**src/rtl/rs_alu_scheduler_pkg.sv**
```systemverilog
// Shared widths, broadcast/payload types and operand-capture helpers for the
// ALU reservation station.
package rs_alu_scheduler_pkg;

    localparam int DATA_LEN        = 32;
    localparam int ADDR_LEN        = 32;
    localparam int RRF_SEL         = 6;
    localparam int ALU_OP_WIDTH    = 4;
    localparam int SRC_A_SEL_WIDTH = 2;
    localparam int SRC_B_SEL_WIDTH = 2;
    localparam int CTL_W           = ALU_OP_WIDTH + SRC_A_SEL_WIDTH + SRC_B_SEL_WIDTH;
    localparam int RS_ALU_ENT_NUM  = 4;
    localparam int RS_ALU_ENT_SEL  = 2;

    typedef struct packed {
        logic                we;
        logic [RRF_SEL-1:0]  tag;
        logic [DATA_LEN-1:0] data;
    } wb_t;

    typedef struct packed {
        logic [DATA_LEN-1:0] imm;
        logic [ADDR_LEN-1:0] pc;
        logic [CTL_W-1:0]    ctl;
        logic [RRF_SEL-1:0]  rrftag;
    } rs_payload_t;

    function automatic logic tag_hit(input logic we, input logic [RRF_SEL-1:0] wb_tag,
                                     input logic [RRF_SEL-1:0] src_tag);
        return we && (wb_tag == src_tag);
    endfunction

    // Returns {ready, value}; b[0] has the highest priority, b[3] the lowest.
    function automatic logic [DATA_LEN:0] bypass(input logic rdy, input logic [DATA_LEN-1:0] src,
                                                 input wb_t [3:0] b);
        logic [DATA_LEN:0] res;
        res = {rdy, src};
        for (int k = 3; k >= 0; k--) begin
            if (!rdy && tag_hit(b[k].we, b[k].tag, src[RRF_SEL-1:0])) begin
                res = {1'b1, b[k].data};
            end
        end
        return res;
    endfunction

endpackage

```
**src/rtl/rs_alu_scheduler_entry.sv**
```systemverilog
// One reservation-station slot: busy/ready state, operand wakeup compare and
// data capture from the live writeback broadcasts.
module rs_alu_scheduler_entry
    import rs_alu_scheduler_pkg::*;
(
    input  logic                clk,
    input  logic                reset,
    input  logic                flush,
    input  logic                we,
    input  logic [DATA_LEN-1:0] wr_src1,
    input  logic                wr_rdy1,
    input  logic [DATA_LEN-1:0] wr_src2,
    input  logic                wr_rdy2,
    input  rs_payload_t         wr_payload,
    input  logic                clear,
    input  wb_t                 wb1,
    input  wb_t                 wb2,
    output logic                busy,
    output logic                ready,
    output logic [DATA_LEN-1:0] src1,
    output logic [DATA_LEN-1:0] src2,
    output rs_payload_t         payload
);

    logic                busy_reg;
    logic                rdy1_reg;
    logic                rdy2_reg;
    logic [DATA_LEN-1:0] src1_reg;
    logic [DATA_LEN-1:0] src2_reg;
    rs_payload_t         payload_reg;

    logic hit1_a, hit1_b, hit2_a, hit2_b;

    assign hit1_a = busy_reg & ~rdy1_reg & tag_hit(wb1.we, wb1.tag, src1_reg[RRF_SEL-1:0]);
    assign hit1_b = busy_reg & ~rdy1_reg & tag_hit(wb2.we, wb2.tag, src1_reg[RRF_SEL-1:0]);
    assign hit2_a = busy_reg & ~rdy2_reg & tag_hit(wb1.we, wb1.tag, src2_reg[RRF_SEL-1:0]);
    assign hit2_b = busy_reg & ~rdy2_reg & tag_hit(wb2.we, wb2.tag, src2_reg[RRF_SEL-1:0]);

    always_ff @(posedge clk) begin
        if (reset) begin
            busy_reg <= 1'b0;
            rdy1_reg <= 1'b0;
            rdy2_reg <= 1'b0;
        end else if (flush) begin
            busy_reg <= 1'b0;
        end else if (we) begin
            busy_reg <= 1'b1;
            rdy1_reg <= wr_rdy1;
            rdy2_reg <= wr_rdy2;
        end else begin
            if (clear) begin
                busy_reg <= 1'b0;
            end
            if (hit1_a | hit1_b) begin
                rdy1_reg <= 1'b1;
            end
            if (hit2_a | hit2_b) begin
                rdy2_reg <= 1'b1;
            end
        end
    end

    // Operand payload carries no reset: it is only observed while busy and ready.
    always_ff @(posedge clk) begin
        if (we) begin
            src1_reg    <= wr_src1;
            src2_reg    <= wr_src2;
            payload_reg <= wr_payload;
        end else begin
            if (hit1_a) begin
                src1_reg <= wb1.data;
            end else if (hit1_b) begin
                src1_reg <= wb2.data;
            end
            if (hit2_a) begin
                src2_reg <= wb1.data;
            end else if (hit2_b) begin
                src2_reg <= wb2.data;
            end
        end
    end

    assign busy    = busy_reg;
    assign ready   = busy_reg & rdy1_reg & rdy2_reg;
    assign src1    = src1_reg;
    assign src2    = src2_reg;
    assign payload = payload_reg;

endmodule

```
**src/rtl/rs_alu_scheduler.sv**
```systemverilog
// ALU reservation station: dispatch with writeback bypass, per-entry wakeup,
// lowest-index issue select held stable while the ALU stalls.
module rs_alu_scheduler
    import rs_alu_scheduler_pkg::*;
#(
    parameter int ENT_NUM = RS_ALU_ENT_NUM,
    parameter int ENT_SEL = RS_ALU_ENT_SEL
) (
    input  logic                clk,
    input  logic                reset,
    input  logic                flush,
    input  logic                dp_we,
    input  logic [DATA_LEN-1:0] dp_src1,
    input  logic                dp_rdy1,
    input  logic [DATA_LEN-1:0] dp_src2,
    input  logic                dp_rdy2,
    input  logic [DATA_LEN-1:0] dp_imm,
    input  logic [ADDR_LEN-1:0] dp_pc,
    input  logic [CTL_W-1:0]    dp_ctl,
    input  logic [RRF_SEL-1:0]  dp_rrftag,
    output logic                full,
    input  logic                wb_we1,
    input  logic [RRF_SEL-1:0]  wb_tag1,
    input  logic [DATA_LEN-1:0] wb_data1,
    input  logic                wb_we2,
    input  logic [RRF_SEL-1:0]  wb_tag2,
    input  logic [DATA_LEN-1:0] wb_data2,
    input  logic                iss_ack,
    output logic                iss_valid,
    output logic [DATA_LEN-1:0] iss_src1,
    output logic [DATA_LEN-1:0] iss_src2,
    output logic [DATA_LEN-1:0] iss_imm,
    output logic [ADDR_LEN-1:0] iss_pc,
    output logic [CTL_W-1:0]    iss_ctl,
    output logic [RRF_SEL-1:0]  iss_rrftag
);

    wb_t         wb1_now, wb2_now;
    wb_t         wb1_dly_reg, wb2_dly_reg;
    wb_t [3:0]   bcast;
    rs_payload_t wr_payload;

    logic [DATA_LEN:0] byp1, byp2;

    logic [ENT_NUM-1:0]  ent_busy;
    logic [ENT_NUM-1:0]  ent_ready;
    logic [DATA_LEN-1:0] ent_src1 [ENT_NUM];
    logic [DATA_LEN-1:0] ent_src2 [ENT_NUM];
    rs_payload_t         ent_payload [ENT_NUM];

    logic [ENT_SEL-1:0] free_idx;
    logic [ENT_SEL-1:0] ready_idx;
    logic [ENT_SEL-1:0] sel_idx;
    logic [ENT_SEL-1:0] lock_idx_reg;
    logic               lock_reg;
    logic               dp_write;
    logic               issue_fire;
    rs_payload_t        sel_payload;

    assign wb1_now    = '{we: wb_we1, tag: wb_tag1, data: wb_data1};
    assign wb2_now    = '{we: wb_we2, tag: wb_tag2, data: wb_data2};
    assign bcast      = {wb2_dly_reg, wb1_dly_reg, wb2_now, wb1_now};
    assign wr_payload = '{imm: dp_imm, pc: dp_pc, ctl: dp_ctl, rrftag: dp_rrftag};
    assign byp1       = bypass(dp_rdy1, dp_src1, bcast);
    assign byp2       = bypass(dp_rdy2, dp_src2, bcast);

    // Delayed copies cover a producer that broadcast one cycle before dispatch.
    always_ff @(posedge clk) begin
        if (reset) begin
            wb1_dly_reg.we <= 1'b0;
            wb2_dly_reg.we <= 1'b0;
        end else begin
            wb1_dly_reg <= wb1_now;
            wb2_dly_reg <= wb2_now;
        end
    end

    always_comb begin
        free_idx  = '0;
        ready_idx = '0;
        for (int i = ENT_NUM - 1; i >= 0; i--) begin
            if (!ent_busy[i]) begin
                free_idx = ENT_SEL'(i);
            end
            if (ent_ready[i]) begin
                ready_idx = ENT_SEL'(i);
            end
        end
    end

    assign full       = &ent_busy;
    assign iss_valid  = |ent_ready;
    assign sel_idx    = lock_reg ? lock_idx_reg : ready_idx;
    assign dp_write   = dp_we & ~full & ~flush & ~reset;
    assign issue_fire = iss_valid & iss_ack & ~flush;

    // An offered but unaccepted op stays selected even if a lower entry wakes up.
    always_ff @(posedge clk) begin
        if (reset || flush) begin
            lock_reg <= 1'b0;
        end else begin
            lock_reg     <= iss_valid & ~iss_ack;
            lock_idx_reg <= sel_idx;
        end
    end

    for (genvar gi = 0; gi < ENT_NUM; gi++) begin : g_ent
        rs_alu_scheduler_entry u_entry (
            .clk        (clk),
            .reset      (reset),
            .flush      (flush),
            .we         (dp_write && (free_idx == ENT_SEL'(gi))),
            .wr_src1    (byp1[DATA_LEN-1:0]),
            .wr_rdy1    (byp1[DATA_LEN]),
            .wr_src2    (byp2[DATA_LEN-1:0]),
            .wr_rdy2    (byp2[DATA_LEN]),
            .wr_payload (wr_payload),
            .clear      (issue_fire && (sel_idx == ENT_SEL'(gi))),
            .wb1        (wb1_now),
            .wb2        (wb2_now),
            .busy       (ent_busy[gi]),
            .ready      (ent_ready[gi]),
            .src1       (ent_src1[gi]),
            .src2       (ent_src2[gi]),
            .payload    (ent_payload[gi])
        );
    end

    assign sel_payload = ent_payload[sel_idx];
    assign iss_src1    = ent_src1[sel_idx];
    assign iss_src2    = ent_src2[sel_idx];
    assign iss_imm     = sel_payload.imm;
    assign iss_pc      = sel_payload.pc;
    assign iss_ctl     = sel_payload.ctl;
    assign iss_rrftag  = sel_payload.rrftag;

endmodule

```
**config.mk**
```make
export PLATFORM = ihp-sg13g2
export DESIGN_NAME = rs_alu_scheduler
export DESIGN_NICKNAME = d
export VERILOG_FILES = /design/src/rtl/rs_alu_scheduler_pkg.sv /design/src/rtl/rs_alu_scheduler_entry.sv /design/src/rtl/rs_alu_scheduler.sv
export SDC_FILE = /design/constraint.sdc
export NUM_CORES = 1
export LEC_CHECK = 0
export ABC_CLOCK_PERIOD_IN_PS = 1400
export BUFFER_PORTS_ARGS = -buffer_cell sg13g2_buf_2
export CAP_MARGIN = 30
export CORE_UTILIZATION = 53
export DETAILED_ROUTE_END_ITERATION = 7
export PLACE_DENSITY = 0.76
export RECOVER_POWER = 50
export SYNTH_ARGS = -nofsm -noshare
export SYNTH_HDL_FRONTEND = slang
export SYNTH_SLANG_ARGS = --single-unit
```
**constraint.sdc**
```tcl
create_clock -name clk -period 1.4 [get_ports clk]
set_input_delay 0.14 -clock clk [delete_from_list [all_inputs] [get_ports clk]]
set_output_delay 0.14 -clock clk [all_outputs]
set_load 0.02 [all_outputs]
```
**ihp-sg13g2_excerpts/config.mk**
```make
# Some lines of ihp-sg13g2/config.mk
# A value set with ?= is a default, which the design's own settings replace.
export DONT_USE_CELLS += \
sg13g2_lgcp_1 \
sg13g2_sighold \
sg13g2_slgcp_1 \
sg13g2_dfrbp_2
export IO_PLACER_V ?= Metal2
export IO_PLACER_H ?= Metal3
export CORE_MARGIN ?= 17.5
export PLACE_DENSITY ?= 0.65
export MIN_ROUTING_LAYER    ?= Metal2
export MAX_ROUTING_LAYER    ?= Metal5
```
**ihp-sg13g2_excerpts/tech.lef**
```lef
# Some lines of ihp-sg13g2/lef/sg13g2_tech.lef
LAYER Metal1
  TYPE ROUTING ;
  DIRECTION HORIZONTAL ;
  PITCH 0.42 ;
  WIDTH 0.16 ;
END Metal1
LAYER Metal2
  TYPE ROUTING ;
  DIRECTION VERTICAL ;
  PITCH 0.48 ;
  WIDTH 0.20 ;
END Metal2
LAYER Metal3
  TYPE ROUTING ;
  DIRECTION HORIZONTAL ;
  PITCH 0.42 ;
  WIDTH 0.20 ;
END Metal3
LAYER Metal4
  TYPE ROUTING ;
  DIRECTION VERTICAL ;
  PITCH 0.48 ;
  WIDTH 0.20 ;
END Metal4
LAYER Metal5
  TYPE ROUTING ;
  DIRECTION HORIZONTAL ;
  PITCH 0.42 ;
  WIDTH 0.20 ;
END Metal5
# Some lines of ihp-sg13g2/lef/sg13g2_stdcell.lef
SITE CoreSite
  CLASS CORE ;
  SIZE 0.48 BY 3.78 ;
END CoreSite
```
**ihp-sg13g2_excerpts/setRC.tcl**
```tcl
# Some lines of ihp-sg13g2/setRC.tcl
# Resistance in kohm and capacitance in pF, per um of wire. Final timing uses extracted values instead.
set_layer_rc -layer Metal2 -resistance 2.53519E-03 -capacitance 1.69121E-04
set_layer_rc -layer Metal3 -resistance 1.54329E-03 -capacitance 1.82832E-04
set_layer_rc -layer Metal4 -resistance 6.31424E-04 -capacitance 1.66454E-04
set_layer_rc -layer Metal5 -resistance 6.84051E-04 -capacitance 8.57431E-05
set_wire_rc -signal -resistance 2.07259E-03 -capacitance 1.73072E-04
set_wire_rc -clock -resistance 2.48603E-03 -capacitance 1.44812E-04
```
**ihp-sg13g2_excerpts/cells.lib**
```liberty
/* Parts of the Liberty data used for synthesis and timing (excerpt, values as in the source). It
   holds, for a selection of cell families, the type with the most instances after synthesis of run
   1. Some cells of the worst setup path after layout of run 1 are included. Delay tables are given
   for some arcs of that path, cut to the rows and columns near its slews and loads. Of an arc's
   conditions, only those that set its delay on the path are kept. The other tables are samples, cut
   to their first index points. Other cells, attributes and tables are omitted. */
/* ihp-sg13g2/lib/sg13g2_stdcell_typ_1p20V_25C.lib */
library (sg13g2_stdcell_typ_1p20V_25C) {
  delay_model : table_lookup;
  capacitive_load_unit (1,pf);
  leakage_power_unit : "1pW";
  time_unit : "1ns";
  voltage_unit : "1V";
  nom_temperature : 25;
  nom_voltage : 1.2;
  operating_conditions (sg13g2_stdcell_typ_1p20V_25C) {
    process : 1;
    temperature : 25;
    voltage : 1.2;
  }
  power_lut_template (POWER_7x7ds1) {
    variable_1 : input_transition_time;
    variable_2 : total_output_net_capacitance;
  }
  lu_table_template (TIMING_DELAY_7x7ds1) {
    variable_1 : input_net_transition;
    variable_2 : total_output_net_capacitance;
  }
  power_lut_template (passive_POWER_7x1ds1) {
    variable_1 : input_transition_time;
  }
  cell (sg13g2_a21o_1) {
    area : 12.7008;
    pin (X) {
      direction : "output";
      function : "((A1*A2)+B1)";
      timing () {
        related_pin : "A1";
        timing_sense : positive_unate;
        timing_type : combinational;
        when : "!B1";
        cell_fall (TIMING_DELAY_7x7ds1) {
          index_1 ("0.0186, 0.0966");
          index_2 ("0.001, 0.0234");
          values ( \
            "0.0920313, 0.15567", \
            "0.121914, 0.18623" \
          );
        }
      }
    }
    pin (A1) {
      direction : "input";
      capacitance : 0.00271758;
    }
    pin (A2) {
      direction : "input";
      capacitance : 0.00280734;
    }
    pin (B1) {
      direction : "input";
      capacitance : 0.00263163;
    }
  }
  cell (sg13g2_a22oi_1) {
    area : 10.8486;
    cell_leakage_power : 138.865;
    pin (Y) {
      direction : "output";
      function : "!((A1*A2)+(B1*B2))";
    }
    pin (A1) {
      direction : "input";
      capacitance : 0.00310361;
    }
    pin (A2) {
      direction : "input";
      capacitance : 0.00309569;
    }
    pin (B1) {
      direction : "input";
      capacitance : 0.00303787;
    }
    pin (B2) {
      direction : "input";
      capacitance : 0.00301539;
    }
  }
  cell (sg13g2_buf_1) {
    area : 7.2576;
    pin (X) {
      direction : "output";
      function : "A";
      timing () {
        related_pin : "A";
        timing_sense : positive_unate;
        timing_type : combinational;
        cell_fall (TIMING_DELAY_7x7ds1) {
          index_1 ("0.0966, 0.174, 0.3294");
          index_2 ("0.001, 0.0234");
          values ( \
            "0.0854813, 0.142136", \
            "0.105421, 0.163464", \
            "0.132725, 0.194589" \
          );
        }
      }
    }
    pin (A) {
      direction : "input";
      capacitance : 0.00226339;
    }
  }
  cell (sg13g2_buf_16) {
    area : 45.36;
    pin (X) {
      direction : "output";
      function : "A";
      timing () {
        related_pin : "A";
        timing_sense : positive_unate;
        timing_type : combinational;
        cell_fall (TIMING_DELAY_7x7ds1) {
          index_1 ("0.0186, 0.0966");
          index_2 ("0.001, 0.3744");
          values ( \
            "0.0631229, 0.12956", \
            "0.100157, 0.167888" \
          );
        }
      }
    }
    pin (A) {
      direction : "input";
      capacitance : 0.0170499;
    }
  }
  cell (sg13g2_buf_8) {
    area : 23.5872;
    pin (X) {
      direction : "output";
      function : "A";
      timing () {
        related_pin : "A";
        timing_sense : positive_unate;
        timing_type : combinational;
        cell_fall (TIMING_DELAY_7x7ds1) {
          index_1 ("0.0186, 0.0966, 0.174");
          index_2 ("0.001, 0.1872");
          values ( \
            "0.0630408, 0.128584", \
            "0.100198, 0.166951", \
            "0.124937, 0.193854" \
          );
        }
      }
    }
    pin (A) {
      direction : "input";
      capacitance : 0.00856578;
    }
  }
  cell (sg13g2_dfrbpq_1) {
    area : 48.9888;
    cell_leakage_power : 510.516;
    pin (Q) {
      direction : "output";
      function : "IQ";
    }
    pin (CLK) {
      direction : "input";
      capacitance : 0.00276968;
      internal_power () {
        rise_power (passive_POWER_7x1ds1) {
          index_1 ("0.0186, 0.0966, 0.174");
          values ( \
            "0.0110468, 0.0106605, 0.0106869" \
          );
        }
      }
    }
    pin (D) {
      direction : "input";
      capacitance : 0.00141962;
    }
    pin (RESET_B) {
      direction : "input";
      capacitance : 0.00508666;
    }
    ff (IQ,IQN) {
      clear : "RESET_B'";
      clocked_on : "CLK";
      next_state : "D";
    }
  }
  cell (sg13g2_dfrbpq_2) {
    area : 50.8032;
    pin (Q) {
      direction : "output";
      function : "IQ";
      timing () {
        related_pin : "CLK";
        timing_sense : non_unate;
        timing_type : rising_edge;
        cell_rise (TIMING_DELAY_7x7ds1) {
          index_1 ("0.0186, 0.0966, 0.174");
          index_2 ("0.001, 0.0468");
          values ( \
            "0.167479, 0.239245", \
            "0.205028, 0.276785", \
            "0.230715, 0.302456" \
          );
        }
      }
    }
    pin (CLK) {
      direction : "input";
      capacitance : 0.00277906;
    }
    pin (D) {
      direction : "input";
      capacitance : 0.00142328;
    }
    pin (RESET_B) {
      direction : "input";
      capacitance : 0.00513072;
    }
    ff (IQ,IQN) {
      clear : "RESET_B'";
      clocked_on : "CLK";
      next_state : "D";
    }
  }
  cell (sg13g2_mux2_1) {
    area : 18.144;
    cell_leakage_power : 246.339;
    pin (X) {
      direction : "output";
      function : "(!S*A0)+(S*A1)";
      internal_power () {
        related_pin : "S";
        rise_power (POWER_7x7ds1) {
          index_1 ("0.0186, 0.0966, 0.174");
          index_2 ("0.001, 0.0234, 0.039");
          values ( \
            "0.00907677, 0.00945737, 0.00948487", \
            "0.00898543, 0.00934673, 0.00940513", \
            "0.00895423, 0.00924473, 0.00930633" \
          );
        }
      }
    }
    pin (A0) {
      direction : "input";
      capacitance : 0.00278055;
    }
    pin (A1) {
      direction : "input";
      capacitance : 0.00288461;
    }
    pin (S) {
      direction : "input";
      capacitance : 0.00505031;
    }
  }
  cell (sg13g2_nand2_1) {
    area : 7.2576;
    cell_leakage_power : 81.2456;
    pin (Y) {
      direction : "output";
      function : "!(A*B)";
    }
    pin (A) {
      direction : "input";
      capacitance : 0.00288593;
    }
    pin (B) {
      direction : "input";
      capacitance : 0.00297812;
    }
  }
  cell (sg13g2_nand2_2) {
    area : 10.8864;
    pin (Y) {
      direction : "output";
      function : "!(A*B)";
      timing () {
        related_pin : "A";
        timing_sense : negative_unate;
        timing_type : combinational;
        cell_rise (TIMING_DELAY_7x7ds1) {
          index_1 ("0.0186, 0.0966");
          index_2 ("0.001, 0.0468");
          values ( \
            "0.0204448, 0.0866931", \
            "0.0389719, 0.129352" \
          );
        }
      }
    }
    pin (A) {
      direction : "input";
      capacitance : 0.00559162;
    }
    pin (B) {
      direction : "input";
      capacitance : 0.00571313;
    }
  }
  cell (sg13g2_nand3_1) {
    area : 9.072;
    pin (Y) {
      direction : "output";
      function : "!(A*B*C)";
      timing () {
        related_pin : "A";
        timing_sense : negative_unate;
        timing_type : combinational;
        cell_fall (TIMING_DELAY_7x7ds1) {
          index_1 ("0.0186, 0.0966, 0.174");
          index_2 ("0.001, 0.0234");
          values ( \
            "0.0439296, 0.180243", \
            "0.0694206, 0.217081", \
            "0.0856332, 0.252329" \
          );
        }
      }
    }
    pin (A) {
      direction : "input";
      capacitance : 0.00287977;
    }
    pin (B) {
      direction : "input";
      capacitance : 0.00300949;
    }
    pin (C) {
      direction : "input";
      capacitance : 0.00297917;
    }
  }
  cell (sg13g2_o21ai_1) {
    area : 9.072;
    cell_leakage_power : 126.64;
    pin (Y) {
      direction : "output";
      function : "!((A1+A2)*B1)";
    }
    pin (A1) {
      direction : "input";
      capacitance : 0.00337155;
    }
    pin (A2) {
      direction : "input";
      capacitance : 0.0033406;
    }
    pin (B1) {
      direction : "input";
      capacitance : 0.00320963;
    }
  }
}
```
# Yosys cells after proc, flatten, opt, wreduce, memory -nomap -nowiden
# Cells that the tools add are included.
# W data, S select, Z words.
dict set report totals {
  elab_cells 284
  output_inout_bits 144
  reg_bits 661
}
dict set report classes {
  order_cmp 1
  mux 74
  bitwise 59
  n_eq_ne 30
  reduce_logical 76
}
# operator n
set ops {}
lappend ops {{$mux W32} 28}
lappend ops {{$mux W33} 8}
lappend ops {{$bmux W78 S2} 1}
lappend ops {{$mux W78} 2}
lappend ops {{$eq A6 B6 Y1} 24}
lappend ops {{$bmux W32 S2} 2}
lappend ops {{$logic_and A1 B1 Y1} 40}
lappend ops {{$and A1 B1 Y1} 38}
lappend ops {{$mux W1} 24}
lappend ops {{$reduce_bool A2 Y1} 12}
lappend ops {{$reduce_bool A3 Y1} 8}
lappend ops {{$mux W2} 9}
lappend ops {{$reduce_and A2 Y1} 8}
lappend ops {{$not A1 Y1} 12}
lappend ops {{$eq A2 B2 Y1 const B} 4}
lappend ops {{$or A1 B1 Y1} 8}
lappend ops {{$eq A2 B1 Y1 const B} 2}
lappend ops {{$logic_not A2 Y1} 2}
lappend ops {{$reduce_and A4 Y1} 1}
lappend ops {{$reduce_or A4 Y1} 1}
lappend ops {{$ge A3 B3 Y1 const B} 1}
lappend ops {{$not A2 Y3} 1}
lappend ops {{$logic_not A1 Y1} 2}
lappend ops {{$reduce_or A2 Y1} 1}
lappend ops {{$logic_or A1 B1 Y1} 1}

# Depth between registers and ports, before layout
# Gate-level depths: netlist of run 1.
dict set report depth {
  word_depth 11
  depth_mapped 13
}

# Modules after synthesis
# From an unflattened synthesis of run 1, not the netlist that was laid out.
dict set report unflattened {
  cells_unflattened 3781
  hier_area_um2 71145.7
}
# module area_each_um2 seq_area_each_um2 cells_per_inst n_inst
set modules_own_cells {}
lappend modules_own_cells {rs_alu_scheduler_entry 13531.8 7103.4 734 4}
lappend modules_own_cells {rs_alu_scheduler 17018.5 3968.1 845 1}

# Worst setup path before layout of run 1
# Ideal clock, no wire load.
dict set report synth_timing {
  kind {in2reg}
  from {input port dp_src2[2]}
  to {register g_ent[0].u_entry.src2_reg[22]}
  arrival_ns 1.377
  path_stages 12
  n_path_buf 6
  setup_time_ns 0.138
  setup_slack_ns -0.115
  required_time_ns 1.262
  cell_sequence {buf_4 > xor2_1 > buf_4 > or3_1 > buf_8 > nor2_1 > buf_4 > buf_8 > mux2_1 > a221oi_1 > buf_2 > a221oi_1}
}
dict set report synth_via {
  elab_chain_len 8
  elab_cells_between_ends 17
  cone_classes {4 x eq/ne; 5 x mux; 8 x reduce/logical}
}
# item line_no
set synth_lines {}
lappend synth_lines {{from (decl)} rs_alu_scheduler.sv:15} ;# input logic [DATA_LEN-1:0] dp_src2,
lappend synth_lines {{$eq A6 B6 Y1} rs_alu_scheduler_pkg.sv:30} ;# return we && (wb_tag == src_tag);
lappend synth_lines {{$logic_and A1 B1 Y1} rs_alu_scheduler_pkg.sv:30}
lappend synth_lines {{$logic_and A1 B1 Y1} rs_alu_scheduler_pkg.sv:39} ;# if (!rdy && tag_hit(b[k].we, b[k].tag, src[RRF_SEL-1:0])) begin
lappend synth_lines {{$mux W33 (3 in a row)} rs_alu_scheduler_pkg.sv:39}
lappend synth_lines {{$mux W33 (*)} rs_alu_scheduler_pkg.sv:39}
lappend synth_lines {{$mux W32 (*)} rs_alu_scheduler_entry.sv:65} ;# if (we) begin
lappend synth_lines {{to (signal assigned)} rs_alu_scheduler_entry.sv:67} ;# src2_reg <= wr_src2;
lappend synth_lines {{to (signal assigned)} rs_alu_scheduler_entry.sv:76} ;# src2_reg <= wb1.data;
lappend synth_lines {{to (signal assigned)} rs_alu_scheduler_entry.sv:78} ;# src2_reg <= wb2.data;
lappend synth_lines {{to (decl)} rs_alu_scheduler_entry.sv:29} ;# logic [DATA_LEN-1:0] src2_reg;
# Mark *: on every way between the ends. The rest lies on a longest branch, timed or not.
# A chain may end at the register's enable or synchronous reset.

# Worst setup path in the final report of run 1
dict set report layout_timing {
  from {register g_ent[3].u_entry.rdy1_reg}
  to {output port iss_pc[20]}
}
dict set report layout_via {
  elab_chain_len 11
}
# item line_no
set layout_lines {}
lappend layout_lines {{from (decl)} rs_alu_scheduler_entry.sv:26} ;# logic rdy1_reg;
lappend layout_lines {{from (signal assigned)} rs_alu_scheduler_entry.sv:48} ;# rdy1_reg <= wr_rdy1;
lappend layout_lines {{$and A1 B1 Y1 (2 in a row)} rs_alu_scheduler_entry.sv:84} ;# assign ready = busy_reg & rdy1_reg & rdy2_reg;
lappend layout_lines {{$mux W2 (4 in a row)} rs_alu_scheduler.sv:85} ;# if (ent_ready[i]) begin
lappend layout_lines {{$mux W2} rs_alu_scheduler.sv:93} ;# assign sel_idx = lock_reg ? lock_idx_reg : ready_idx;
lappend layout_lines {{$not A2 Y3 (implied by the code)} rs_alu_scheduler.sv:129} ;# assign sel_payload = ent_payload[sel_idx];
lappend layout_lines {{$bmux W78 S2} rs_alu_scheduler.sv:129}
lappend layout_lines {{$mux W78 (implied by the code) (2 in a row)} rs_alu_scheduler.sv:129}
lappend layout_lines {{to (decl)} rs_alu_scheduler.sv:33} ;# output logic [ADDR_LEN-1:0] iss_pc,
# No other way between the ends. The select of a mux whose other input is x is not followed.

# Use of the excerpt's cells after synthesis of run 1
# cell n total_area_um2
set synth_cell_usage {}
lappend synth_cell_usage {dfrbpq_1 661 32381.6}
lappend synth_cell_usage {mux2_1 502 9108.3}
lappend synth_cell_usage {nand2_1 389 2823.2}
lappend synth_cell_usage {a22oi_1 381 4133.3}
lappend synth_cell_usage {o21ai_1 292 2649.0}
lappend synth_cell_usage {buf_1 238 1727.3}
lappend synth_cell_usage {a21o_1 84 1066.9}
lappend synth_cell_usage {nand3_1 57 517.1}
lappend synth_cell_usage {buf_8 24 566.1}
lappend synth_cell_usage {buf_16 1 45.4}
lappend synth_cell_usage {nand2_2 1 10.9}
lappend synth_cell_usage {{types not in the excerpt (27)} 1377 14506.1}
lappend synth_cell_usage {{all cells} 4007 69535.2}

# Worst setup path after layout of run 1, arc by arc
# Extracted parasitics: loads include the wires, and delays are computed at the effective capacitance, not at the whole load.
dict set report layout_launch {
  kind {reg2out}
  launch_clock_arrival_ns 0.3302
}
# cell arc edge_in_out input_wire_delay_ns input_transition_ns fanout output_load_pF cell_delay_ns t_out_ns
set layout_arcs {}
lappend layout_arcs {dfrbpq_2 CLK->Q rise->rise 0.0000 0.0268 2 0.0249 0.2084 0.5386}
lappend layout_arcs {nand3_1 A->Y rise->fall 0.0009 0.0622 2 0.0190 0.1725 0.7121}
lappend layout_arcs {buf_1 A->X fall->fall 0.0005 0.1773 1 0.0036 0.1128 0.8254}
lappend layout_arcs {nand2b_1 A_N->Y fall->fall 0.0000 0.0273 2 0.0101 0.1051 0.9305}
lappend layout_arcs {a21o_1 A1->X fall->fall 0.0001 0.0706 2 0.0111 0.1407 1.0714}
lappend layout_arcs {nand2_2 A->Y fall->rise 0.0001 0.0498 2 0.0138 0.0490 1.1205}
lappend layout_arcs {a21oi_2 B1->Y rise->fall 0.0001 0.0511 2 0.0208 0.0562 1.1768}
lappend layout_arcs {buf_8 A->X fall->fall 0.0001 0.0842 2 0.0362 0.1066 1.2835}
lappend layout_arcs {buf_16 A->X fall->fall 0.0008 0.0302 5 0.0732 0.0807 1.3651}
lappend layout_arcs {buf_8 A->X fall->fall 0.0027 0.0293 8 0.0588 0.0879 1.4556}
lappend layout_arcs {buf_8 A->X fall->fall 0.0018 0.0367 7 0.0468 0.0876 1.5450}
lappend layout_arcs {a22oi_1 A1->Y fall->rise 0.0001 0.0323 1 0.0175 0.1562 1.7013}
lappend layout_arcs {nand2_2 B->Y rise->fall 0.0004 0.1788 1 0.0253 0.1407 1.8424}
lappend layout_arcs {buf_8 A->X fall->fall 0.0010 0.1065 1 0.0253 0.1120 1.9554}
dict set report layout_capture {
  arrival_ns 1.9558
  required_time_ns 1.2600
  setup_slack_ns -0.6958
}

==> qor.txt, run 1 <==
Die H -> 397 um
Setup crit end kind -> output pin
Yosys warning total -> 1
CTS tree -> built
P_leak -> 3060 nW
DP Area -> 0.0848 sq mm
N_diodes -> 0
Hold Vio Cnt, Final -> 0
GRT overflow -> 0
Total power -> 55.1 mW
Clk sinks -> 661
DR iter-0 viols -> 3906
Non-Filler Instances -> 5823
Post-layout util -> 74.7%
Final setup viols -> 705
Well Taps -> 0
Clk buf depth -> 3
Mapped Cells -> 4007
GP Congestion -> 0.584
Area Overhead vs Synth -> 39.6%
Initial antenna violation count -> 0
DRC viols -> 0
Nets@finish -> 6038
I/O pin count -> 371
Worst Hold Class -> primary input to register
DR pass1 iterations -> 5
Initial Utilization -> 53.5%
CTS Buf Count -> 100
Register area share after synthesis -> 46.6%
Failing checks -> max-fanout violations, negative setup slack
Clock Latency Late Sink -> 0.39 ns
Synth area leaders -> dfrbpq_1, mux2_1, a22oi_1
Top cell type by total area after synthesis -> dfrbpq_1
PwrDens -> 568 mW/mm^2
Unrepaired setup endpoints after global routing -> yes
Slew @ Worst Pin -> 0.413 ns
Final WS setup -> -0.696 ns
Share of cells above drive strength 1 -> 22.6%
Peak Freq -> 477 MHz
Syn avg cell area -> 17.4 sq um
Post-synthesis cell area -> 0.0695 sq mm
Wire per inst -> 38.3 um
Max Cap Viol -> 0
Row cnt -> 95
Core area -> 0.130 sq mm
Layout Skew -> 0.0803 ns
Max-slew violation count -> 0
Vias -> 39700
Max-fanout violation count -> 1
Maximum number of pins on one net before global-route repair -> 17
Status -> finished with violations
Synth unique cells -> 38
Minimum clock period -> 2.10 ns
Hpwl dp -> 157000 um
Wire length on Metal2 -> 103000 um
Synth top area share -> 46.6%
Data arrival, critical path -> 1.96 ns
DP Cell Count -> 5504
Yosys reg bits -> 661
Worst VDD drop -> 28.3 mV
Number of global-route vias before repair -> 38300
Seq. cell area -> 0.0324 sq mm
Root buffer cell -> buf_16
Max FFs per register -> 312
CP required -> 1.26 ns
# fillers -> 5022
Die W -> 397 um
First-pass GRT wire length -> 312000 um
Relative slew slack -> 83.5%
Final worst path period share -> 150%
Maximum fanout along the worst path -> 8
Wire length on Metal3 -> 94200 um
Metal4 WL post-DR -> 24500 um
Crit start category -> register
Post-Layout Inst Area -> 0.0971 sq mm
IO buf count -> 370
Post-DRT Antenna Nets -> 0
Vias/cell -> 6.81
Total GRT Usage -> 17.3%
DIE AREA -> 0.158 sq mm
Worst-path clk slew -> 0.03 ns
Routed wire length -> 223000 um
WS Path Type -> register to output pin
Area of the multi-input gates -> 0.0320 sq mm
Htree depth -> 4
==> logic make-up (layout without fill, tap and decap cells) <==
kind of cell           Yosys count  after routing  share of synthesized area, %
multiplexers                   502            502                          13.1
other                            1            661                        0.0104
XOR/XNOR                       142            142                          2.96
buffers and inverters          658           1814                          8.44
AO/OA/AOI/OAI                 1133           1133                          17.7
AND/OR/NAND/NOR                910            910                          11.2
flip-flops                     661            661                          46.6
==> cells in the final DEF, fill, tap and decap left out, types with 18 or more instances in the layout <==
cell type / instances
tiehi: 661
dfrbpq_1: 641
buf_2: 511
mux2_1: 502
buf_1: 502
a22oi_1: 381
nand2_1: 303
o21ai_1: 292
buf_8: 289
buf_16: 201
a221oi_1: 171
a21oi_1: 158
nor2_1: 125
inv_1: 114
buf_4: 106
dlygate4sd3_1: 88
nand2_2: 87
xor2_1: 85
a21o_1: 84
nand3_1: 57
xnor2_1: 57
and2_1: 55
nand2b_1: 51
a21oi_2: 47
nand3b_1: 36
nor3_2: 28
nor4_1: 28
nor3_1: 24
or3_1: 21
dfrbpq_2: 20
or2_1: 18
==> final cells by class <==
cell class | instances | area share [%]
flip-flops and latches | 661 | 33.4
multi-input cells | 2687 | 33.0
repair buffers | 1583 | 22.7
clock buffers | 114 | 5.30
tie cells | 661 | 4.94
inverters | 117 | 0.665
==> routing by layer <==
layer | global-route usage [%] | share of wire [%] | vias to the layer above
Metal2 | 41.5 | 46 | 18800
Metal1 | - | - | 17800
Metal5 | 0.0858 | 0.61 | -
Metal4 | 2.27 | 11 | 136
Metal3 | 26.8 | 42 | 2934
==> timing repair <==
item / CTS / global route
hold endpoints to repair: 321 / 0
hold buffers: 88 / 0
setup buffers: 94 / 47
resized for setup: 415 / 138
pin swaps: 359 / 145
setup endpoints to repair: 520 / 497
==> critical path: stages (launching register included) <==
cell and delay [ns]:
dfrbpq_2 0.21, nand3_1 0.17, buf_1 0.11, nand2b_1 0.11, a21o_1 0.14, nand2_2 0.05, a21oi_2 0.06, buf_8 0.11
buf_16 0.08, buf_8 0.09, buf_8 0.09, a22oi_1 0.16, nand2_2 0.14, buf_8 0.11
==> stage by stage <==
stage	TNS (ns)	hold WS, ns	setup slack [ns]
after floorplan	-1.67	0.199	-0.0484
after global placement	-140.22	0.274	-0.513
after detailed placement	-147.02	0.277	-0.473
after CTS	-130.55	0.000326	-0.614
after global routing	-253.62	-0.168	-1.04
final	-189.02	0.0572	-0.696
==> synth_stat cells (all sizes together) <==
cell / count
and3: 15
nand4: 16
buf: 541
nor3: 52
nor2b: 14
tiehi: 1
mux2: 502
and2: 58
or2: 18
nand2b: 52
nand3b: 36
a21oi: 205
and4: 6
inv: 117
nor2: 131
nand3: 57
or4: 6
dfrbpq: 661
o21ai: 292
xor2: 85
nand2: 390
a22oi: 381
a21o: 84
or3: 21
a221oi: 171
xnor2: 57
nor4: 38
==> worst paths after layout <==
check             slack, ns  depth (start not counted)                             endpoint                              startpoint
setup / recovery      -0.70                         13                           iss_pc[20]  g_ent[3].u_entry.rdy1_reg$_SDFFE_PP0P_
hold / removal         0.06                          2                 bcast[133]$_DFFE_PN_                            wb_data2[16]
setup reg to reg      -0.55                         22            lock_idx_reg[1]$_DFFE_PN_  g_ent[3].u_entry.rdy1_reg$_SDFFE_PP0P_
hold reg to reg        0.29                          2  g_ent[3].u_entry.src1[23]$_DFFE_PP_     g_ent[3].u_entry.src1[23]$_DFFE_PP_
==> power breakdown <==
| group | switching (mW) | internal [mW] |
|---|---|---|
| Clock | 6.31 | 11.8 |
| Combinational | 3.94 | 3.71 |
| Sequential | 1.06 | 28.4 |
| Total | 11.3 | 43.8 |
(Power assumes the default switching activity.)
==> inputs of run 2 (changes only) <==
BUFFER_PORTS_ARGS = -buffer_cell sg13g2_buf_4   (was -buffer_cell sg13g2_buf_2)
==> run 2 against run 1 <==
Compared with the run above: worst setup slack gained 0.067 ns; largest power group unchanged; count of clock-buffer cells in the layout is the same; register-to-register slack gained 0.11 ns; sequential power is essentially flat; global-route usage is essentially flat; final cell count grew 0.27%; the run still ends with max-fanout violations, negative setup slack unresolved; via count grew 1.2%.
==> qor.txt, run 2 (synthesis results as in run 1) <==
Status -> finished with violations (unchanged)
Failing checks -> max-fanout violations, negative setup slack (unchanged)
Max-slew violation count -> 0 (unchanged)
Layout Skew -> 0.0150 ns (was 0.0803 ns)
CP delay by family, top -> simple AND/OR/NAND/NOR gates (was buffers and inverters)
R2R setup slack -> -0.44 ns (was -0.55 ns)
N_diodes -> 0 (unchanged)
Max Cap Viol -> 0 (unchanged)
RR Startpoint -> bcast[114]$_DFFE_PN_ (was g_ent[3].u_entry.rdy1_reg$_SDFFE_PP0P_)
P_leak -> 2980 nW (was 3060 nW)
Final worst path period share -> 145% (was 150%)
Number of global-route vias before repair -> 37900 (was 38300)
DR pass1 iterations -> 5 (unchanged)
Clock Latency Late Sink -> 0.36 ns (was 0.39 ns)
Vias/cell -> 6.88 (was 6.81)
CTS tree -> built (unchanged)
Share of cells above drive strength 1 -> 22.5% (was 22.6%)
CP required -> 1.26 ns (about the same)
Final setup viols -> 605 (was 705)
CP startpoint -> g_ent[3].u_entry.rdy1_reg$_SDFFE_PP0P_ (unchanged)
Final WS setup -> -0.629 ns (was -0.696 ns)
Die H -> 397 um (unchanged)
Max-fanout violation count -> 1 (unchanged)
Clk sinks -> 661 (unchanged)
Most frequent cells in the layout -> tiehi, dfrbpq_1, buf_1, mux2_1, a22oi_1 (was tiehi, dfrbpq_1, buf_2, mux2_1, buf_1)
Well Taps -> 0 (unchanged)
Worst-path clk slew -> 0.03 ns (about the same)
Row cnt -> 95 (unchanged)
Hold Vio Cnt, Final -> 0 (unchanged)
Core area -> 0.130 sq mm (unchanged)
Bufs and invs on worst path -> 4 (was 6)
Crit-path max cell delay -> 0.21 ns (about the same)
Worst Hold Class -> primary input to register (unchanged)
Data arrival, critical path -> 1.89 ns (was 1.96 ns)
Total power -> 56.2 mW (was 55.1 mW)
CP max-delay cell -> and3_2 (was dfrbpq_2)
First-pass GRT wire length -> 312000 um (about the same)
Root buffer cell -> buf_16 (unchanged)
DP Area -> 0.0868 sq mm (was 0.0848 sq mm)
Worst path cell trace -> nand3_1, nand2b_1, a21o_1, nand2_2, and3_2, buf_16, buf_1, buf_8, a22oi_1, nand2_2, buf_8 (was nand3_1, buf_1, nand2b_1, a21o_1, nand2_2, a21oi_2, buf_8, buf_16, buf_8, buf_8, a22oi_1, nand2_2, buf_8)
Slew @ Worst Pin -> 0.752 ns (was 0.413 ns)
Unrepaired setup endpoints after global routing -> yes (unchanged)
GP Congestion -> 0.556 (was 0.584)
WS Path Type -> register to output pin (unchanged)
Peak Freq -> 493 MHz (was 477 MHz)
Clk buf depth -> 3 (unchanged)
Initial antenna violation count -> 0 (unchanged)
Post-DRT Antenna Nets -> 0 (unchanged)
Vias -> 40100 (was 39700)
Setup crit end kind -> output pin (unchanged)
Area Overhead vs Synth -> 42.7% (was 39.6%)
Die W -> 397 um (unchanged)
DIE AREA -> 0.158 sq mm (unchanged)
Routed wire length -> 231000 um (was 223000 um)
IO buf count -> 370 (unchanged)
Most common cell after layout, fill and taps aside -> tiehi (unchanged)
Maximum number of pins on one net before global-route repair -> 17 (unchanged)
Total GRT Usage -> 17.3% (about the same)
Minimum clock period -> 2.03 ns (was 2.10 ns)
Crit start category -> register (unchanged)
Final TNS setup -> -166.21 ns (was -189.02 ns)
DRC viols -> 0 (unchanged)
PwrDens -> 566 mW/mm^2 (was 568 mW/mm^2)
Post-Layout Inst Area -> 0.0993 sq mm (was 0.0971 sq mm)
Hold Crit Start -> wb_data1[5] (was wb_data2[16])
Hpwl dp -> 159000 um (was 157000 um)
Post-place setup slack -> -0.479 ns (was -0.473 ns)
Worst VDD drop -> 16.8 mV (was 28.3 mV)
Max FFs per register -> 312 (unchanged)
I/O pin count -> 371 (unchanged)
Htree depth -> 4 (unchanged)
Initial Utilization -> 53.5% (unchanged)
Maximum fanout along the worst path -> 6 (was 8)
Nets@finish -> 6054 (was 6038)
Relative slew slack -> 70.0% (was 83.5%)
DR iter-0 viols -> 3988 (was 3906)
CTS Buf Count -> 100 (unchanged)
Post-layout util -> 76.4% (was 74.7%)
GRT overflow -> 0 (unchanged)
Wire per inst -> 39.5 um (was 38.3 um)
[run 2: metrics by stage]
stage / hold slack, ns / cells
2_1_floorplan: 0.199 / 4667
3_3_place_gp: 0.275 / 5516
3_5_place_dp: 0.277 / 5520
4_1_cts: 0.00547 / 5790
5_1_grt: 0.0153 / 5839
6_report: 0.0445 / 5839
[run 2: worst reg2reg max path, delay by kind of cell (launching register included)]
kind,cells,stage delay [ns]
AO/OA/AOI/OAI,4,0.50
XOR/XNOR,1,0.14
buffers and inverters,5,0.59
flip-flops,1,0.22
AND/OR/NAND/NOR,1,0.26
[run 2: layout make-up]
class	instances	area (sq um)
flip-flops and latches	661	32400
multi-input cells	2687	32100
fillers	4893	30700
repair buffers	1599	24200
clock buffers	114	5150
tie cells	661	4800
inverters	117	646
[run 2: path summary, 6_finish.rpt]
path | cells after the start | end
setup / recovery | 11 | iss_imm[1]
hold reg to reg | 2 | g_ent[3].u_entry.src1[23]$_DFFE_PP_
setup reg to reg | 11 | g_ent[0].u_entry.src2[11]$_DFFE_PP_
hold / removal | 3 | g_ent[0].u_entry.src1[5]$_DFFE_PP_
[run 2: report_power, final]
group / total [mW] / internal, mW / switching (mW)
registers: 29.5 / 28.3 / 1.12
clock network: 18.1 / 11.8 / 6.38
logic: 8.57 / 4.37 / 4.20
total: 56.2 / 44.5 / 11.7
[run 2: repair_timing]
action / CTS / global route
hold buffers: 114 / 0
resized for setup: 373 / 225
pin swaps: 235 / 217
endpoints found under the hold margin: 349 / 0
endpoints found under the setup margin: 682 / 697
setup buffers: 53 / 66
[run 2: routing by layer]
layer / vias to the layer above / share of wire (%) / global-route usage (%) / routed length (um)
Metal4: 125 / 11 / 1.94 / 26000
Metal2: 19000 / 47 / 42.1 / 108000
Metal5: - / 0.81 / 0.423 / 1860
Metal3: 3103 / 41 / 26.4 / 95300
Metal1: 17900 / - / - / -
==> inputs of run 3 (changes only) <==
CORE_ASPECT_RATIO = 1.1   (was default)
CORE_UTILIZATION = 54   (was 53)
GPL_TIMING_DRIVEN = 0   (was default)
PLACE_DENSITY = 0.77   (was 0.76)
==> run 3 against run 2 <==
Compared with the run above: the run still ends with max-fanout violations, negative setup slack unresolved; hold slack lost 0.0058 ns; fmax down 7.9%; final cell count fell by 3.1%; via count grew 3.3%; clock skew grew 0.038 ns; critical path type unchanged.
==> qor.txt, run 3 (synthesis results as in run 1) <==
R2R setup slack -> -0.76 ns (was -0.44 ns)
Routed wire length -> 266000 um (was 231000 um)
Total power -> 55.5 mW (was 56.2 mW)
Area Overhead vs Synth -> 37.5% (was 42.7%)
P_leak -> 2960 nW (was 2980 nW)
Post-place setup slack -> -1.47 ns (was -0.479 ns)
Post-Layout Inst Area -> 0.0956 sq mm (was 0.0993 sq mm)
N_diodes -> 0 (unchanged)
CP max-delay cell -> o21ai_1 (was and3_2)
Max FFs per register -> 312 (unchanged)
Final setup viols -> 729 (was 605)
Slew @ Worst Pin -> 0.681 ns (was 0.752 ns)
Most common cell after layout, fill and taps aside -> tiehi (unchanged)
Die W -> 377 um (was 397 um)
DIE AREA -> 0.155 sq mm (was 0.158 sq mm)
Cell repeated most along the worst path -> buf_16
Initial Utilization -> 54.4% (was 53.5%)
First-pass GRT wire length -> 353000 um (was 312000 um)
DRC viols -> 0 (unchanged)
# fillers -> 5127 (was 4893)
DR iter-0 viols -> 5039 (was 3988)
Root buffer cell -> buf_16 (unchanged)
Status -> finished with violations (unchanged)
CP delay by family, top -> buffers and inverters (was simple AND/OR/NAND/NOR gates)
Path depth of the worst reg2reg path -> 12 (was 11)
IO buf count -> 317 (was 370)
Htree depth -> 4 (unchanged)
Clk buf depth -> 3 (unchanged)
Final TNS setup -> -331.93 ns (was -166.21 ns)
Peak Freq -> 454 MHz (was 493 MHz)
Core area -> 0.128 sq mm (was 0.130 sq mm)
PwrDens -> 580 mW/mm^2 (was 566 mW/mm^2)
Setup crit end kind -> output pin (unchanged)
Maximum fanout along the worst path -> 8 (was 6)
Max Cap Viol -> 0 (unchanged)
Data arrival, critical path -> 2.06 ns (was 1.89 ns)
Max-fanout violation count -> 1 (unchanged)
Share of cells above drive strength 1 -> 21.1% (was 22.5%)
Worst-path clk slew -> 0.03 ns (about the same)
Vias/cell -> 7.33 (was 6.88)
Worst path depth -> 14 (was 11)
CTS tree -> built (unchanged)
Total GRT Usage -> 20.9% (was 17.3%)
Final worst path period share -> 157% (was 145%)
Crit start category -> register (unchanged)
Hpwl dp -> 201000 um (was 159000 um)
Worst VDD drop -> 20.9 mV (was 16.8 mV)
Max-slew violation count -> 0 (unchanged)
Post-layout util -> 74.8% (was 76.4%)
Clock Latency Late Sink -> 0.38 ns (was 0.36 ns)
Clk sinks -> 661 (unchanged)
CTS Buf Count -> 100 (unchanged)
Final WS setup -> -0.804 ns (was -0.629 ns)
Post-DRT Antenna Nets -> 0 (unchanged)
Hold Vio Cnt, Final -> 0 (unchanged)
Maximum number of pins on one net before global-route repair -> 17 (unchanged)
Crit-path max cell delay -> 0.18 ns (was 0.21 ns)
Number of global-route vias before repair -> 38200 (was 37900)
Bufs and invs on worst path -> 9 (was 4)
Vias -> 41500 (was 40100)
GP Congestion -> 0.596 (was 0.556)
CP required -> 1.26 ns (about the same)
Most frequent cells in the layout -> tiehi, dfrbpq_1, mux2_1, buf_1, a22oi_1 (was tiehi, dfrbpq_1, buf_1, mux2_1, a22oi_1)
Min-Delay Path Depth -> 3 (unchanged)
DP Area -> 0.0816 sq mm (was 0.0868 sq mm)
Initial antenna violation count -> 0 (unchanged)
Failing checks -> max-fanout violations, negative setup slack (unchanged)
DR pass1 iterations -> 5 (unchanged)
Unrepaired setup endpoints after global routing -> yes (unchanged)
Wire per inst -> 46.9 um (was 39.5 um)
Row cnt -> 99 (was 95)
Well Taps -> 0 (unchanged)
I/O pin count -> 371 (unchanged)
WS Path Type -> register to output pin (unchanged)
Nets@finish -> 5873 (was 6054)
Minimum clock period -> 2.20 ns (was 2.03 ns)
Worst path cell trace -> buf_1, inv_1, and2_2, nand3_1, o21ai_1, buf_4, buf_16, buf_16, buf_16, buf_16, buf_16, a22oi_1, nand2_2, buf_8 (was nand3_1, nand2b_1, a21o_1, nand2_2, and3_2, buf_16, buf_1, buf_8, a22oi_1, nand2_2, buf_8)
Die H -> 411 um (was 397 um)
Relative slew slack -> 72.8% (was 70.0%)
GRT overflow -> 0 (unchanged)
Layout Skew -> 0.0528 ns (was 0.0150 ns)
Worst Hold Class -> primary input to register (unchanged)
[run 3: cell count changes in the layout (fill, tap and decap cells not counted), moves of 32 or more]
| cell | previous run | this run |
|---|---|---|
| buf_2 | 195 | 240 |
| buf_1 | 518 | 459 |
| buf_8 | 319 | 231 |
| dlygate4sd3_1 | 114 | 82 |
| buf_4 | 367 | 325 |
[run 3: timing repair]
item / in CTS / in global routing
hold endpoints to repair: 314 / 2
setup endpoints to repair: 722 / 686
hold buffers: 80 / 2
pin swaps: 146 / 181
resized for setup: 653 / 315
setup buffers: 103 / 60
[run 3: path summary, 6_finish.rpt]
path	start	to
worst max-delay path	lock_reg$_SDFF_PP0_	iss_pc[31]
worst min-delay path	flush	g_ent[2].u_entry.rdy1_reg$_SDFFE_PP0P_
worst min register to register	g_ent[0].u_entry.src2[20]$_DFFE_PP_	g_ent[0].u_entry.src2[20]$_DFFE_PP_
worst max register to register	bcast[154]$_DFFE_PN_	g_ent[3].u_entry.src2[9]$_DFFE_PP_
[run 3: worst register-to-register path, delay by kind of cell, from the launching register on]
family / cells / stage delay [ns]
buf+inv: 6 / 0.70
compound gates: 2 / 0.61
simple gates: 2 / 0.23
flops: 1 / 0.20
mux: 1 / 0.19
xor+xnor: 1 / 0.11
[run 3: metrics by stage]
stage,hold WS (ns),cells
after floorplan,0.199,4667
after global placement,0.274,4984
after detailed placement,0.280,5336
after CTS,0.00824,5618
after global routing,-0.214,5658
final,0.0387,5658
[run 3: routing by layer]
metal	routed length [um]	vias to the layer above	global-route usage, %	share of wire (%)
Metal3	103000	4130	30.0	39
Metal1	-	17500	-	-
Metal2	108000	19400	47.4	41
Metal4	51000	376	8.38	19
Metal5	3300	-	0.325	1.2
[run 3: area by class of cell]
type                            count  area, sq um  area share [%]
Timing Repair Buffer              893        14000            14.6
Buffer                            525         6680            6.98
Sequential cell                   661        32400            33.9
Tie cell                          661         4800            5.02
Clock buffer                      114         5150            5.39
Multi-Input combinational cell   2687        31900            33.4
Inverter                          117          650           0.679
[run 3: power by group]
group	switching, mW	internal (mW)	total, mW
clock	6.28	11.8	18.0
sequential	0.895	28.3	29.2
combinational	4.24	3.96	8.20
total	11.4	44.1	55.5
